### config.mk
export PLATFORM = asap7
export DESIGN_NAME = alu_issue_queue_flat
export DESIGN_NICKNAME = d
export VERILOG_FILES = /design/src/rtl/alu_issue_queue_pkg.sv /design/src/rtl/alu_issue_queue_if.sv /design/src/rtl/alu_issue_queue_age_select.sv /design/src/rtl/alu_issue_queue.sv /design/src/flat_wrapper.sv
export SDC_FILE = /design/constraint.sdc
export NUM_CORES = 2
export LEC_CHECK = 0
export ABC_AREA = 0
export BUFFER_PORTS_ARGS = -buffer_cell BUFx2_ASAP7_75t_R
export CELL_PAD_IN_SITES_DETAIL_PLACEMENT = 1
export CELL_PAD_IN_SITES_GLOBAL_PLACEMENT = 1
export CORE_UTILIZATION = 50
export CORNER = TC
export CTS_BUF_LIST = BUFx8_ASAP7_75t_R
export DETAILED_ROUTE_END_ITERATION = 8
export GPL_TIMING_DRIVEN = 0
export MAX_ROUTING_LAYER = M5
export PLACE_DENSITY = 0.78
export SLEW_MARGIN = 20
export SYNTH_ARGS = -nofsm -noshare
export SYNTH_HDL_FRONTEND = slang
export SYNTH_SLANG_ARGS = --single-unit
### constraint.sdc
# times in ps, capacitances in fF
create_clock -name clk -period 1915 [get_ports clk]
set_input_delay 0 -clock clk [delete_from_list [all_inputs] [get_ports clk]]
set_output_delay 0 -clock clk [all_outputs]
set_load 0.5 [all_outputs]
### src/rtl/alu_issue_queue_pkg.sv
`default_nettype none
// +----------------------------------------------------------------------+
// | alu_iq_pkg : shared types, opcodes and age helper for the ALU IQ     |
// | Rev 1.0                                                              |
// +----------------------------------------------------------------------+
package alu_iq_pkg;

    localparam int SIZE       = 32;
    localparam int REG_NUM    = 64;
    localparam int TW         = $clog2(REG_NUM);
    localparam int ALUOP_BITS = 3;
    localparam int ROB_ROWS   = 16;
    localparam int RW         = $clog2(ROB_ROWS);

    localparam logic [ALUOP_BITS-1:0] ALU_ADD = 3'd0;
    localparam logic [ALUOP_BITS-1:0] ALU_SUB = 3'd1;
    localparam logic [ALUOP_BITS-1:0] ALU_AND = 3'd2;
    localparam logic [ALUOP_BITS-1:0] ALU_XOR = 3'd3;
    localparam logic [ALUOP_BITS-1:0] ALU_SRA = 3'd4;

    typedef struct packed {
        logic                  valid;
        logic [ALUOP_BITS-1:0] aluop;
        logic [TW-1:0]         src1;
        logic [TW-1:0]         src2;
        logic                  rdy1;
        logic                  rdy2;
        logic                  use_imm;
        logic [SIZE-1:0]       imm;
        logic [TW-1:0]         dest;
        logic [RW-1:0]         robn;
    } iq_entry_t;

    // Distance from the ROB head; modular subtraction handles wraparound.
    function automatic logic [RW-1:0] rob_age(input logic [RW-1:0] robn,
                                              input logic [RW-1:0] head);
        return robn - head;
    endfunction

endpackage
`default_nettype wire

### src/rtl/alu_issue_queue_if.sv
`default_nettype none
// +----------------------------------------------------------------------+
// | alu_issue_queue_if : dispatch / wakeup / flush / FU issue bundle     |
// | Rev 1.0                                                              |
// +----------------------------------------------------------------------+
interface alu_issue_queue_if
    import alu_iq_pkg::*;
#(
    parameter int NUM_WB   = 2,
    parameter int IQ_DEPTH = 8
);
    localparam int CW = $clog2(IQ_DEPTH + 1);

    logic                            disp_valid;
    logic                            disp_ready;
    logic [ALUOP_BITS-1:0]           disp_aluop;
    logic [TW-1:0]                   disp_src1;
    logic [TW-1:0]                   disp_src2;
    logic                            disp_src1_rdy;
    logic                            disp_src2_rdy;
    logic                            disp_use_imm;
    logic [SIZE-1:0]                 disp_imm;
    logic [TW-1:0]                   disp_dest;
    logic [RW-1:0]                   disp_robn;
    logic [RW-1:0]                   rob_head;
    logic [NUM_WB-1:0]               wb_valid;
    logic [NUM_WB-1:0][TW-1:0]       wb_reg;
    logic                            flush;
    logic                            fu_ready;
    logic                            iss_valid;
    logic [ALUOP_BITS-1:0]           iss_aluop;
    logic [TW-1:0]                   iss_src1;
    logic [TW-1:0]                   iss_src2;
    logic                            iss_use_imm;
    logic [SIZE-1:0]                 iss_imm;
    logic [TW-1:0]                   iss_dest;
    logic [RW-1:0]                   iss_robn;
    logic [CW-1:0]                   count;

    modport master (
        output disp_valid, disp_aluop, disp_src1, disp_src2, disp_src1_rdy,
               disp_src2_rdy, disp_use_imm, disp_imm, disp_dest, disp_robn,
               rob_head, wb_valid, wb_reg, flush, fu_ready,
        input  disp_ready, iss_valid, iss_aluop, iss_src1, iss_src2,
               iss_use_imm, iss_imm, iss_dest, iss_robn, count
    );

    modport slave (
        input  disp_valid, disp_aluop, disp_src1, disp_src2, disp_src1_rdy,
               disp_src2_rdy, disp_use_imm, disp_imm, disp_dest, disp_robn,
               rob_head, wb_valid, wb_reg, flush, fu_ready,
        output disp_ready, iss_valid, iss_aluop, iss_src1, iss_src2,
               iss_use_imm, iss_imm, iss_dest, iss_robn, count
    );

endinterface
`default_nettype wire

### src/rtl/alu_issue_queue_age_select.sv
`default_nettype none
// +----------------------------------------------------------------------+
// | iq_age_select : combinational oldest-ready picker (lower idx on tie) |
// | Rev 1.0                                                              |
// +----------------------------------------------------------------------+
module iq_age_select #(
    parameter int DEPTH = 8,
    parameter int RW    = 4,
    parameter int IW    = $clog2(DEPTH)
) (
    input  wire logic [DEPTH-1:0]         cand_i,
    input  wire logic [DEPTH-1:0][RW-1:0] age_i,
    output logic      [IW-1:0]            grant_o,
    output logic                          found_o
);

    logic [RW-1:0] best_age;

    // Strict less-than keeps the earlier (lower-index) entry on equal age.
    always_comb begin
        grant_o  = '0;
        found_o  = 1'b0;
        best_age = '0;
        for (int i = 0; i < DEPTH; i++) begin
            if (cand_i[i] && (!found_o || (age_i[i] < best_age))) begin
                grant_o  = IW'(i);
                found_o  = 1'b1;
                best_age = age_i[i];
            end
        end
    end

endmodule
`default_nettype wire

### src/rtl/alu_issue_queue.sv
`default_nettype none
// +----------------------------------------------------------------------+
// | alu_issue_queue : reservation station feeding one single-cycle ALU   |
// | Rev 1.0                                                              |
// +----------------------------------------------------------------------+
module alu_issue_queue
    import alu_iq_pkg::*;
#(
    parameter int IQ_DEPTH = 8,
    parameter int NUM_WB   = 2
) (
    input  wire logic          clk,
    input  wire logic          rst,
    alu_issue_queue_if.slave   io
);

    localparam int CW = $clog2(IQ_DEPTH + 1);
    localparam int IW = $clog2(IQ_DEPTH);
    localparam logic [CW-1:0] DEPTH_C = CW'(IQ_DEPTH);

    iq_entry_t [IQ_DEPTH-1:0]   entries_q, entries_d;
    logic [CW-1:0]              count_q, count_d;
    logic                       iss_valid_q, iss_valid_d;
    logic [ALUOP_BITS-1:0]      iss_aluop_q, iss_aluop_d;
    logic [TW-1:0]              iss_src1_q, iss_src1_d;
    logic [TW-1:0]              iss_src2_q, iss_src2_d;
    logic                       iss_use_imm_q, iss_use_imm_d;
    logic [SIZE-1:0]            iss_imm_q, iss_imm_d;
    logic [TW-1:0]              iss_dest_q, iss_dest_d;
    logic [RW-1:0]              iss_robn_q, iss_robn_d;

    logic [IQ_DEPTH-1:0]         cand;
    logic [IQ_DEPTH-1:0][RW-1:0] age;
    logic [IW-1:0]               grant;
    logic                        found;
    logic [IW-1:0]               free_idx;
    logic                        disp_ready;
    logic                        accept;
    logic                        issue;
    iq_entry_t                   sel;

    // A tag wakes on any broadcast port or on the destination being issued now.
    function automatic logic wake(input logic [NUM_WB-1:0]         v,
                                  input logic [NUM_WB-1:0][TW-1:0] r,
                                  input logic                      self_v,
                                  input logic [TW-1:0]             self_tag,
                                  input logic [TW-1:0]             tag);
        logic hit;
        hit = self_v && (self_tag == tag);
        for (int k = 0; k < NUM_WB; k++) begin
            hit = hit | (v[k] && (r[k] == tag));
        end
        return hit;
    endfunction

    generate
        for (genvar g = 0; g < IQ_DEPTH; g++) begin : g_cand
            assign cand[g] = entries_q[g].valid && entries_q[g].rdy1 && entries_q[g].rdy2;
            assign age[g]  = rob_age(entries_q[g].robn, io.rob_head);
        end
    endgenerate

    iq_age_select #(
        .DEPTH (IQ_DEPTH),
        .RW    (RW),
        .IW    (IW)
    ) u_select (
        .cand_i  (cand),
        .age_i   (age),
        .grant_o (grant),
        .found_o (found)
    );

    always_comb begin
        free_idx = '0;
        for (int i = IQ_DEPTH - 1; i >= 0; i--) begin
            if (!entries_q[i].valid) free_idx = IW'(i);
        end
    end

    assign disp_ready = (count_q < DEPTH_C);
    assign accept     = io.disp_valid && disp_ready;
    assign issue      = io.fu_ready && found;
    assign sel        = entries_q[grant];

    always_comb begin
        entries_d     = entries_q;
        count_d       = count_q;
        iss_valid_d   = 1'b0;
        iss_aluop_d   = iss_aluop_q;
        iss_src1_d    = iss_src1_q;
        iss_src2_d    = iss_src2_q;
        iss_use_imm_d = iss_use_imm_q;
        iss_imm_d     = iss_imm_q;
        iss_dest_d    = iss_dest_q;
        iss_robn_d    = iss_robn_q;

        if (io.flush) begin
            for (int i = 0; i < IQ_DEPTH; i++) entries_d[i].valid = 1'b0;
            count_d = '0;
        end else begin
            for (int i = 0; i < IQ_DEPTH; i++) begin
                if (entries_q[i].valid) begin
                    if (wake(io.wb_valid, io.wb_reg, issue, sel.dest, entries_q[i].src1))
                        entries_d[i].rdy1 = 1'b1;
                    if (wake(io.wb_valid, io.wb_reg, issue, sel.dest, entries_q[i].src2))
                        entries_d[i].rdy2 = 1'b1;
                    if (issue && (grant == IW'(i)))
                        entries_d[i].valid = 1'b0;
                end
            end

            // The free slot is still invalid, so the wakeup loop never touched it.
            if (accept) begin
                entries_d[free_idx].valid   = 1'b1;
                entries_d[free_idx].aluop   = io.disp_aluop;
                entries_d[free_idx].src1    = io.disp_src1;
                entries_d[free_idx].src2    = io.disp_src2;
                entries_d[free_idx].rdy1    = io.disp_src1_rdy
                    | wake(io.wb_valid, io.wb_reg, issue, sel.dest, io.disp_src1);
                entries_d[free_idx].rdy2    = io.disp_use_imm | io.disp_src2_rdy
                    | wake(io.wb_valid, io.wb_reg, issue, sel.dest, io.disp_src2);
                entries_d[free_idx].use_imm = io.disp_use_imm;
                entries_d[free_idx].imm     = io.disp_imm;
                entries_d[free_idx].dest    = io.disp_dest;
                entries_d[free_idx].robn    = io.disp_robn;
            end

            if (issue) begin
                iss_valid_d   = 1'b1;
                iss_aluop_d   = sel.aluop;
                iss_src1_d    = sel.src1;
                iss_src2_d    = sel.src2;
                iss_use_imm_d = sel.use_imm;
                iss_imm_d     = sel.imm;
                iss_dest_d    = sel.dest;
                iss_robn_d    = sel.robn;
            end

            count_d = count_q + CW'(accept) - CW'(issue);
        end
    end

    always_ff @(posedge clk) begin
        if (rst) begin
            for (int i = 0; i < IQ_DEPTH; i++) entries_q[i] <= '0;
            count_q       <= '0;
            iss_valid_q   <= 1'b0;
            iss_aluop_q   <= '0;
            iss_src1_q    <= '0;
            iss_src2_q    <= '0;
            iss_use_imm_q <= 1'b0;
            iss_imm_q     <= '0;
            iss_dest_q    <= '0;
            iss_robn_q    <= '0;
        end else begin
            entries_q     <= entries_d;
            count_q       <= count_d;
            iss_valid_q   <= iss_valid_d;
            iss_aluop_q   <= iss_aluop_d;
            iss_src1_q    <= iss_src1_d;
            iss_src2_q    <= iss_src2_d;
            iss_use_imm_q <= iss_use_imm_d;
            iss_imm_q     <= iss_imm_d;
            iss_dest_q    <= iss_dest_d;
            iss_robn_q    <= iss_robn_d;
        end
    end

    assign io.disp_ready  = disp_ready;
    assign io.count       = count_q;
    assign io.iss_valid   = iss_valid_q;
    assign io.iss_aluop   = iss_aluop_q;
    assign io.iss_src1    = iss_src1_q;
    assign io.iss_src2    = iss_src2_q;
    assign io.iss_use_imm = iss_use_imm_q;
    assign io.iss_imm     = iss_imm_q;
    assign io.iss_dest    = iss_dest_q;
    assign io.iss_robn    = iss_robn_q;

endmodule
`default_nettype wire

### src/flat_wrapper.sv
// flat-port wrapper written by rule: the top's interface ports become plain ports
module alu_issue_queue_flat import alu_iq_pkg::*;
#(
    parameter int IQ_DEPTH = 8,
    parameter int NUM_WB   = 2
)
  (clk, rst, io_disp_valid, io_disp_aluop, io_disp_src1, io_disp_src2, io_disp_src1_rdy, io_disp_src2_rdy, io_disp_use_imm, io_disp_imm, io_disp_dest, io_disp_robn, io_rob_head, io_wb_valid, io_wb_reg, io_flush, io_fu_ready, io_disp_ready, io_iss_valid, io_iss_aluop, io_iss_src1, io_iss_src2, io_iss_use_imm, io_iss_imm, io_iss_dest, io_iss_robn, io_count);
  alu_issue_queue_if #(.NUM_WB(NUM_WB), .IQ_DEPTH(IQ_DEPTH)) io_i ();
  input  wire logic clk;
  input  wire logic rst;
  input wire logic [$bits(io_i.disp_valid)-1:0] io_disp_valid;
  input wire logic [$bits(io_i.disp_aluop)-1:0] io_disp_aluop;
  input wire logic [$bits(io_i.disp_src1)-1:0] io_disp_src1;
  input wire logic [$bits(io_i.disp_src2)-1:0] io_disp_src2;
  input wire logic [$bits(io_i.disp_src1_rdy)-1:0] io_disp_src1_rdy;
  input wire logic [$bits(io_i.disp_src2_rdy)-1:0] io_disp_src2_rdy;
  input wire logic [$bits(io_i.disp_use_imm)-1:0] io_disp_use_imm;
  input wire logic [$bits(io_i.disp_imm)-1:0] io_disp_imm;
  input wire logic [$bits(io_i.disp_dest)-1:0] io_disp_dest;
  input wire logic [$bits(io_i.disp_robn)-1:0] io_disp_robn;
  input wire logic [$bits(io_i.rob_head)-1:0] io_rob_head;
  input wire logic [$bits(io_i.wb_valid)-1:0] io_wb_valid;
  input wire logic [$bits(io_i.wb_reg)-1:0] io_wb_reg;
  input wire logic [$bits(io_i.flush)-1:0] io_flush;
  input wire logic [$bits(io_i.fu_ready)-1:0] io_fu_ready;
  output wire logic [$bits(io_i.disp_ready)-1:0] io_disp_ready;
  output wire logic [$bits(io_i.iss_valid)-1:0] io_iss_valid;
  output wire logic [$bits(io_i.iss_aluop)-1:0] io_iss_aluop;
  output wire logic [$bits(io_i.iss_src1)-1:0] io_iss_src1;
  output wire logic [$bits(io_i.iss_src2)-1:0] io_iss_src2;
  output wire logic [$bits(io_i.iss_use_imm)-1:0] io_iss_use_imm;
  output wire logic [$bits(io_i.iss_imm)-1:0] io_iss_imm;
  output wire logic [$bits(io_i.iss_dest)-1:0] io_iss_dest;
  output wire logic [$bits(io_i.iss_robn)-1:0] io_iss_robn;
  output wire logic [$bits(io_i.count)-1:0] io_count;
  assign io_i.disp_valid = io_disp_valid;
  assign io_i.disp_aluop = io_disp_aluop;
  assign io_i.disp_src1 = io_disp_src1;
  assign io_i.disp_src2 = io_disp_src2;
  assign io_i.disp_src1_rdy = io_disp_src1_rdy;
  assign io_i.disp_src2_rdy = io_disp_src2_rdy;
  assign io_i.disp_use_imm = io_disp_use_imm;
  assign io_i.disp_imm = io_disp_imm;
  assign io_i.disp_dest = io_disp_dest;
  assign io_i.disp_robn = io_disp_robn;
  assign io_i.rob_head = io_rob_head;
  assign io_i.wb_valid = io_wb_valid;
  assign io_i.wb_reg = io_wb_reg;
  assign io_i.flush = io_flush;
  assign io_i.fu_ready = io_fu_ready;
  assign io_disp_ready = io_i.disp_ready;
  assign io_iss_valid = io_i.iss_valid;
  assign io_iss_aluop = io_i.iss_aluop;
  assign io_iss_src1 = io_i.iss_src1;
  assign io_iss_src2 = io_i.iss_src2;
  assign io_iss_use_imm = io_i.iss_use_imm;
  assign io_iss_imm = io_i.iss_imm;
  assign io_iss_dest = io_i.iss_dest;
  assign io_iss_robn = io_i.iss_robn;
  assign io_count = io_i.count;
  alu_issue_queue #(.IQ_DEPTH(IQ_DEPTH), .NUM_WB(NUM_WB)) u_core (.clk(clk), .rst(rst), .io(io_i));
endmodule
### asap7_excerpts/config.mk
# Excerpt of asap7/config.mk
# The design's config.mk overrides what is set with ?=.
export DONT_USE_CELLS          = *x1p*_ASAP7* *xp*_ASAP7*
export DONT_USE_CELLS          += SDF* ICG*
export PLACE_DENSITY ?= 0.60
export MIN_ROUTING_LAYER       ?= M2
export MIN_CLK_ROUTING_LAYER   ?= M4
export MAX_ROUTING_LAYER       ?= M7
### asap7_excerpts/tech.lef
# Excerpt of asap7/lef/asap7_tech_1x_201209.lef
LAYER M2
  TYPE ROUTING ;
  DIRECTION HORIZONTAL ;
  WIDTH 0.018 ;
  PITCH 0.045 0.036 ;
END M2
LAYER M3
  TYPE ROUTING ;
  DIRECTION VERTICAL ;
  PITCH 0.036 ;
  WIDTH 0.018 ;
END M3
LAYER M4
  TYPE ROUTING ;
  DIRECTION HORIZONTAL ;
  PITCH 0.048 ;
  WIDTH 0.024 ;
END M4
LAYER M5
  TYPE ROUTING ;
  DIRECTION VERTICAL ;
  PITCH 0.048 ;
  WIDTH 0.024 ;
END M5
LAYER M6
  TYPE ROUTING ;
  DIRECTION HORIZONTAL ;
  PITCH 0.064 ;
  WIDTH 0.032 ;
END M6
LAYER M7
  TYPE ROUTING ;
  DIRECTION VERTICAL ;
  PITCH 0.064 ;
  WIDTH 0.032 ;
  TYPE ROUTING ;
  DIRECTION VERTICAL ;
END M7
# Excerpt of asap7/lef/asap7sc7p5t_28_R_1x_220121a.lef
SITE asap7sc7p5t
  CLASS CORE ;
  SIZE 0.054 BY 0.270 ;
END asap7sc7p5t
### asap7_excerpts/setRC.tcl
# Excerpt of asap7/setRC.tcl
# Resistance in kohm and capacitance in fF, per um of wire. Final timing uses extracted values instead.
set_layer_rc -layer M2 -resistance 4.62311E-02 -capacitance 1.84542E-01
set_layer_rc -layer M3 -resistance 3.63251E-02 -capacitance 1.53955E-01
set_layer_rc -layer M4 -resistance 2.03083E-02 -capacitance 1.89434E-01
set_layer_rc -layer M5 -resistance 1.93005E-02 -capacitance 1.71593E-01
set_layer_rc -layer M6 -resistance 1.18619E-02 -capacitance 1.76146E-01
set_layer_rc -layer M7 -resistance 1.25311E-02 -capacitance 1.47030E-01
set_wire_rc -signal -resistance 3.23151E-02 -capacitance 1.73323E-01
set_wire_rc -clock -resistance 5.13971E-02 -capacitance 1.44549E-01
### asap7_excerpts/cells.lib
/* Excerpt of the cell library that the flow read, with its values unchanged. Cells: for some kinds
   of gate, the type with the most instances after synthesis. It also covers part of the worst setup
   path after layout. Delay tables are given for some arcs of that path. Units and nominal
   conditions, the same in each file, are given once. Everything else is left out. */
/* asap7/lib/NLDM/asap7sc7p5t_AO_RVT_TT_nldm_211120.lib.gz */
library (asap7sc7p5t_AO_RVT_TT_nldm_211120) {
  delay_model : table_lookup;
  capacitive_load_unit (1,ff);
  leakage_power_unit : "1pW";
  time_unit : "1ps";
  voltage_unit : "1V";
  nom_temperature : 25;
  nom_voltage : 0.7;
  operating_conditions (PVT_0P7V_25C) {
    process : 1;
    temperature : 25;
    voltage : 0.7;
  }
  lu_table_template (delay_template_7x7_x1) {
    variable_1 : input_net_transition;
    variable_2 : total_output_net_capacitance;
  }
  cell (AO21x1_ASAP7_75t_R) {
    area : 0.08748;
    pin (Y) {
      direction : output;
      function : "(A1 * A2) + (B)";
      timing () {
        related_pin : "A2";
        timing_sense : positive_unate;
        timing_type : combinational;
        cell_rise (delay_template_7x7_x1) {
          index_1 ("5, 10, 20, 40, 80, 160, 320");
          index_2 ("0.72, 1.44, 2.88, 5.76, 11.52, 23.04, 46.08");
          values ( \
            "16.8038, 20.1051, 26.1078, 37.6107, 60.3662, 105.754, 196.461", \
            "18.3292, 21.6238, 27.6304, 39.1432, 61.905, 107.305, 198.041", \
            "21.2231, 24.5057, 30.5382, 42.0399, 64.8235, 110.225, 200.943", \
            "25.2341, 28.6033, 34.7902, 46.37, 69.168, 114.581, 205.303", \
            "30.7877, 34.2057, 40.339, 51.9906, 75.0325, 120.461, 211.18", \
            "38.0617, 41.5957, 47.7751, 59.34, 82.2048, 127.989, 218.891", \
            "47.2921, 51.3045, 57.6855, 69.2553, 92.0466, 137.555, 229.176" \
          );
        }
      }
    }
    pin (A1) {
      direction : input;
      capacitance : 0.556025;
    }
    pin (A2) {
      direction : input;
      capacitance : 0.57002;
    }
    pin (B) {
      direction : input;
      capacitance : 0.570737;
    }
  }
}
/* asap7/lib/NLDM/asap7sc7p5t_INVBUF_RVT_TT_nldm_220122.lib.gz */
library (asap7sc7p5t_INVBUF_RVT_TT_nldm_211120) {
  lu_table_template (delay_template_7x7_x1) {
    variable_1 : input_net_transition;
    variable_2 : total_output_net_capacitance;
  }
  cell (BUFx2_ASAP7_75t_R) {
    area : 0.0729;
    leakage_power () {
      value : 136.426;
    }
    pin (Y) {
      direction : output;
      function : "A";
    }
    pin (A) {
      direction : input;
      capacitance : 0.534279;
    }
  }
  cell (INVx1_ASAP7_75t_R) {
    area : 0.04374;
    pin (Y) {
      direction : output;
      function : "!A";
      timing () {
        related_pin : "A";
        timing_sense : negative_unate;
        timing_type : combinational;
        cell_fall (delay_template_7x7_x1) {
          index_1 ("5, 10, 20, 40, 80, 160, 320");
          index_2 ("0.72, 1.44, 2.88, 5.76, 11.52, 23.04, 46.08");
          values ( \
            "6.00518, 8.39622, 13.0781, 22.4237, 41.1426, 78.379, 153.031", \
            "7.71302, 10.1596, 14.8368, 24.1492, 42.761, 80.0613, 154.617", \
            "10.1061, 13.3743, 18.4017, 27.697, 46.399, 83.5346, 158.105", \
            "13.269, 17.8226, 24.5832, 35.049, 53.655, 90.7296, 165.181", \
            "17.3575, 23.7179, 33.1966, 47.1425, 68.0362, 105.158, 179.514", \
            "22.5185, 31.2389, 44.3655, 63.7283, 92.1292, 134.491, 208.906", \
            "28.6074, 40.4989, 58.5851, 85.3283, 124.678, 182.428, 267.697" \
          );
        }
      }
    }
    pin (A) {
      direction : input;
      capacitance : 0.619928;
    }
  }
}
/* asap7/lib/NLDM/asap7sc7p5t_OA_RVT_TT_nldm_211120.lib.gz */
library (asap7sc7p5t_OA_RVT_TT_nldm_211120) {
  cell (OA211x2_ASAP7_75t_R) {
    area : 0.11664;
    leakage_power () {
      value : 158.446;
    }
    pin (Y) {
      direction : output;
      function : "(A1 * B * C) + (A2 * B * C)";
    }
    pin (A1) {
      direction : input;
      capacitance : 0.488092;
    }
    pin (A2) {
      direction : input;
      capacitance : 0.516908;
    }
    pin (B) {
      direction : input;
      capacitance : 0.393812;
    }
    pin (C) {
      direction : input;
      capacitance : 0.404454;
    }
  }
}
/* asap7/lib/NLDM/asap7sc7p5t_SEQ_RVT_TT_nldm_220123.lib */
library (asap7sc7p5t_SEQ_RVT_TT_nldm_220123) {
  cell (DFFHQNx1_ASAP7_75t_R) {
    area : 0.2916;
    leakage_power () {
      value : 229.737;
    }
    pin (QN) {
      direction : output;
      function : "IQN";
    }
    pin (CLK) {
      direction : input;
      capacitance : 0.474736;
    }
    pin (D) {
      direction : input;
      capacitance : 0.558822;
    }
    ff (IQN,IQNN) {
      clocked_on : "CLK";
      next_state : "!D";
    }
  }
}
/* asap7/lib/NLDM/asap7sc7p5t_SIMPLE_RVT_TT_nldm_211120.lib.gz */
library (asap7sc7p5t_SIMPLE_RVT_TT_nldm_211120) {
  cell (NAND2x1_ASAP7_75t_R) {
    area : 0.08748;
    leakage_power () {
      value : 91.2355;
    }
    pin (Y) {
      direction : output;
      function : "(!A) + (!B)";
    }
    pin (A) {
      direction : input;
      capacitance : 0.990183;
    }
    pin (B) {
      direction : input;
      capacitance : 0.990331;
    }
  }
  cell (XOR2x2_ASAP7_75t_R) {
    area : 0.16038;
    leakage_power () {
      value : 239.295;
    }
    pin (Y) {
      direction : output;
      function : "(A * !B) + (!A * B)";
    }
    pin (A) {
      direction : input;
      capacitance : 0.920837;
    }
    pin (B) {
      direction : input;
      capacitance : 0.972031;
    }
  }
}
# Cells and area after synthesis, for the excerpt's cell types
synth_cell_usage:
  columns: ["lib_cell", "count", "area_um2"]
  rows:
  - ["OA211x2", 625, 72.900]
  - ["DFFHQNx1", 551, 160.672]
  - ["NAND2x1", 534, 46.714]
  - ["BUFx2", 291, 21.214]
  - ["XOR2x2", 211, 33.840]
  - ["INVx1", 140, 6.124]
  - ["AO21x1", 139, 12.160]
  - ["other types (38)", 757, 98.167]
  - ["all cells", 3248, 451.790]

# Slew, load and delay along the final worst setup path
# With extracted wires. A load is pins plus wire; the timer also models wire resistance, so a delay can differ from the table's value at that load.
layout_launch:
  kind: "reg2reg"
  launch_clk_at_ps: 91.9
layout_arcs:
  columns: ["lib_cell", "arc", "edge_in_out", "input_wire_delay_ps", "input_slew_ps", "load_cap_fF", "arc_delay_ps", "t_out_ps"]
  rows:
  - ["DFFHQNx1", "CLK->QN", "rise->fall", 0.0, 15.5, 5.37, 73.0, 165.0]
  - ["AND2x2", "A->Y", "fall->fall", 0.4, 52.6, 1.73, 35.8, 201.2]
  - ["FAx1", "CI->CON", "fall->rise", 0.2, 12.3, 0.67, 20.4, 221.7]
  - ["INVx1", "A->Y", "rise->fall", 0.0, 42.0, 1.63, 19.0, 240.7]
  - ["FAx1", "CI->CON", "fall->rise", 0.1, 21.3, 1.03, 26.0, 266.9]
  - ["XNOR2x2", "B->Y", "rise->fall", 0.1, 45.0, 1.03, 41.8, 308.7]
  - ["XNOR2x2", "B->Y", "fall->rise", 0.1, 10.8, 1.48, 30.0, 338.8]
  - ["INVx1", "A->Y", "rise->fall", 0.2, 13.2, 1.25, 10.5, 349.5]
  - ["AO21x1", "A2->Y", "fall->fall", 0.1, 11.9, 3.67, 31.5, 381.0]
  - ["OAI21x1", "A2->Y", "fall->rise", 0.5, 30.9, 6.22, 38.3, 419.8]
  - ["AO221x1", "C->Y", "rise->rise", 0.9, 63.4, 1.09, 34.7, 455.4]
  - ["AOI221x1", "B2->Y", "rise->fall", 0.1, 18.7, 1.59, 21.3, 476.9]
  - ["[... 22 more ...]", null, null, null, null, null, null, null]
  - ["MAJx2", "C->Y", "fall->fall", 0.2, 14.6, 7.46, 41.8, 1237.6]
  - ["AOI21x1", "A1->Y", "fall->rise", 1.4, 34.7, 1.79, 20.8, 1259.8]
  - ["OAI21x1", "A1->Y", "rise->fall", 0.1, 25.0, 6.58, 27.3, 1287.2]
  - ["BUFx2", "A->Y", "fall->fall", 4.4, 51.5, 12.50, 51.2, 1342.9]
  - ["OR3x1", "A->Y", "fall->fall", 0.9, 50.7, 3.06, 47.6, 1391.3]
  - ["NAND2x2", "B->Y", "fall->rise", 0.2, 28.8, 19.08, 41.3, 1432.8]
  - ["BUFx12f", "A->Y", "rise->rise", 20.3, 118.3, 18.33, 38.6, 1491.7]
  - ["XNOR2x1", "B->Y", "rise->rise", 8.8, 36.5, 0.65, 25.7, 1526.1]
  - ["AND4x1", "B->Y", "rise->rise", 0.1, 18.8, 0.68, 30.7, 1556.9]
  - ["AO21x1", "A2->Y", "rise->rise", 0.1, 14.8, 1.93, 24.9, 1581.9]
  - ["OA211x2", "B->Y", "rise->rise", 0.5, 21.6, 0.72, 28.9, 1611.2]
  - ["BUFx2", "A->Y", "rise->rise", 0.1, 12.1, 0.68, 17.9, 1629.2]
layout_path_end:
  t_arrival_ps: 1629.2
  t_required_ps: 1995.7
  slack_ps: 366.5

==> results.sh <==
export IMPL_status="finished, final reports clean"
export IMPL_synth_top_cell_area_share=0.356
export IMPL_cpMaxStageDelayCell="DFFHQNx1"
export IMPL_power_density_nw_per_um2=1440
export IMPL_dpl_hpwl_um=11600
export IMPL_post_cts_setup_buffers=0
export IMPL_grt_pass1_wl_um=23000
export IMPL_period_needed_ps=1549
export IMPL_hold_class="input pin to register"
export IMPL_finalWirelength_um=16600
export IMPL_rsz0062_at_grt="no"
export IMPL_n_antenna_cell=0
export IMPL_worstSetupEndpointType="register"
export IMPL_n_fill_cell=6078
export IMPL_synthesis_instances=3248
export IMPL_cp_data_required_time_ps=1996
export IMPL_die_w_um=32.1
export IMPL_synth_async_reset_ratio=0
export IMPL_slew_headroom=0.415
export IMPL_clk_path_buf_depth=3
export IMPL_final_nets=3812
export IMPL_ys_seq_elements=551
export IMPL_fin_setup_tns_ps=0
export IMPL_yosys_warnings=1
export IMPL_drt_iter0_markers=1220
export IMPL_drive_above_1_share=0.525
export IMPL_area_growth_syn_to_layout_pct=11.9
export IMPL_grt_usage=0.243
export IMPL_vias=38200
export IMPL_cts_tree="done"
export IMPL_synth_main_ff_cell="DFFHQNx1"
export IMPL_syn_avg_cell_area_um2=0.139
export IMPL_timing_fmax_mhz=646
export IMPL_syn_nets=3347
export IMPL_reg2reg_depth=45
export IMPL_wire_per_inst_um=4.12
export IMPL_gp_routability_congestion=0.743
export IMPL_ir_worst_vdd_mv=0.568
export IMPL_route_detailed_drc=0
export IMPL_clkTransAtPathRegs_ps=16
export IMPL_hold_path_depth=6
export IMPL_cts_sinks=551
export IMPL_finalCritPeriodShare=0.809
export IMPL_tightest_slew_ps=187
export IMPL_ys_seq_area_frac=0.356
export IMPL_die_h_um=32.1
export IMPL_io_pins=147
export IMPL_crit_top_cell="OA211x2"
export IMPL_synth_area_um2=452
export IMPL_cts_max_level=3
export IMPL_maxCapViolCount=0
export IMPL_grt_pass1_vias=33700
export IMPL_core_area_um2=900
export IMPL_viasPerCell=9.46
export IMPL_rows=111
export IMPL_slowest_delay_ps=73
export IMPL_setup_violations_final=0
export IMPL_finalClockSkew_ps=8.39
export IMPL_initial_core_util=0.502
export IMPL_die_area_um2=1030
export IMPL_worstPathMaxFanout=10
export IMPL_yosysTopAreaCell="DFFHQNx1"
export IMPL_grt_overflow=0
export IMPL_clk_latency_ps=94
export IMPL_ys_types=45
export IMPL_numCtsBuffers=69
export IMPL_cts_resized=0
export IMPL_root_buffer="BUFx8"
export IMPL_power_leakage_uw=0.495
export IMPL_grt_max_degree=12
export IMPL_portBuffers=129
export IMPL_timing_hold_violations_final=0
export IMPL_start_kind="register"
export IMPL_ys_top_cells_by_area="DFFHQNx1, OA211x2, NAND2x1"
export IMPL_dr_pass1_iters=4
export IMPL_hold_slack_ps=8.06
export IMPL_ant_nets=0
export IMPL_cp_data_arrival_time_ps=1629
export IMPL_drv_slew=0
export IMPL_path_class="register to register"
[power by group]
part	switching, µW	internal, µW	total [µW]
sequential	4.51	347	352
clock	130	155	285
combinational	44.7	47.1	92.1
total	179	549	729
[synthesized netlist by cell type (all sizes together) (35+ instances only)]
master	instances
XNOR2	130
OA211	625
AND3	40
DFFHQN	551
AOI21	35
NAND2	539
AO21	139
AND4	98
BUF	311
XOR2	219
OR3	41
AND2	62
INV	140
OA222	106
[path summary, 6_finish.rpt]
kind	to	start	slack (ps)
worst max-delay path	u_core.entries_q[166]	u_core.entries_q[61]	366
worst min-delay path	u_core.entries_q[121]	io_disp_valid	8
worst max register to register	u_core.entries_q[166]	u_core.entries_q[61]	366
worst min register to register	u_core.io.iss_imm[1]	u_core.io.iss_imm[1]	60
[area by class of cell]
cell class | instances | area, µm² | area share
multi-input combinational | 2246 | 261 | 0.516
sequential | 551 | 161 | 0.318
timing repair buffer | 394 | 28.7 | 0.0568
buffer | 311 | 24.0 | 0.0476
clock buffer | 86 | 15.0 | 0.0298
tap | 278 | 8.11 | 0.0160
inverter | 140 | 6.12 | 0.0121
clock inverter | 33 | 1.76 | 0.00349
[kinds of logic (layout without fill, tap and decap cells)]
logic type	Yosys count	count (layout)	share of synthesized area
fa+ha+maj	21	21	0.00868
compound gates	1017	1017	0.272
buf+inv	451	964	0.0668
simple gates	859	859	0.172
flops	551	551	0.356
xor+xnor	349	349	0.125
[flip-flops by register name, summed over array words and instances (netlist names)]
signal	cells
u_core.io.iss_robn	4
u_core.io.iss_imm	32
u_core.entries_q	488
u_core.io.iss_valid	1
u_core.io.iss_aluop	3
u_core.io.iss_src1	6
u_core.io.iss_dest	6
u_core.io.iss_use_imm	1
u_core.io.iss_src2	6
u_core.io.count	4
[per-stage QoR]
stage / setup WS (ps) / instances / util / power [µW] / area [µm²]
global route: 329 / 4039 / 0.562 / 740 / 505
detailed placement: 390 / 3655 / 0.522 / 444 / 469
global placement: 410 / 3655 / 0.522 / 443 / 469
CTS: 388 / 4039 / 0.562 / 724 / 505
floorplan: 544 / 3248 / - / 426 / 452
finish: 366 / 4039 / 0.562 / 729 / 505
[layer usage]
metal | routed length, µm | part of all wire | global-route usage | up-vias
M7 | 0 | 0 | - | -
M6 | 0 | 0 | - | 0
M5 | 497 | 0.030 | 0.0361 | 0
M4 | 2200 | 0.13 | 0.0503 | 416
M3 | 8330 | 0.50 | 0.402 | 3495
M2 | 5600 | 0.34 | 0.417 | 21700
M1 | - | - | - | 12600
[cell usage in the layout, fill, tap and decap left out, types with 9 or more instances in the layout]
| master | instances |
|---|---|
| BUFx2 | 685 |
| OA211x2 | 625 |
| DFFHQNx1 | 551 |
| NAND2x1 | 534 |
| XOR2x2 | 211 |
| INVx1 | 161 |
| AO21x1 | 139 |
| OA222x2 | 106 |
| AND4x1 | 98 |
| XNOR2x2 | 92 |
| BUFx8 | 86 |
| AND2x2 | 62 |
| OR3x1 | 41 |
| AND3x1 | 40 |
| XNOR2x1 | 38 |
| AOI21x1 | 35 |
| OAI21x1 | 32 |
| OR2x2 | 29 |
| OA21x2 | 23 |
| OR4x1 | 20 |
| NOR2x1 | 19 |
| FAx1 | 16 |
| AO32x1 | 10 |
| AOI22x1 | 9 |
[worst max-delay path: cells and delay by family (launching register included)]
| kind | cells | cell delay [ps] |
|---|---|---|
| adders and majority gates | 4 | 111 |
| buffers and inverters | 11 | 284 |
| and+or+nand+nor | 8 | 312 |
| DFF | 1 | 73 |
| AOI/OAI and AO/OA | 19 | 612 |
| xor gates and xnor gates | 3 | 98 |
[timing repair]
item | in CTS | in global routing
hold endpoints to repair | 481 | 0
hold buffers | 265 | 0
setup endpoints to repair | 0 | 0
No activity file was read; power rests on OpenSTA's default activity.
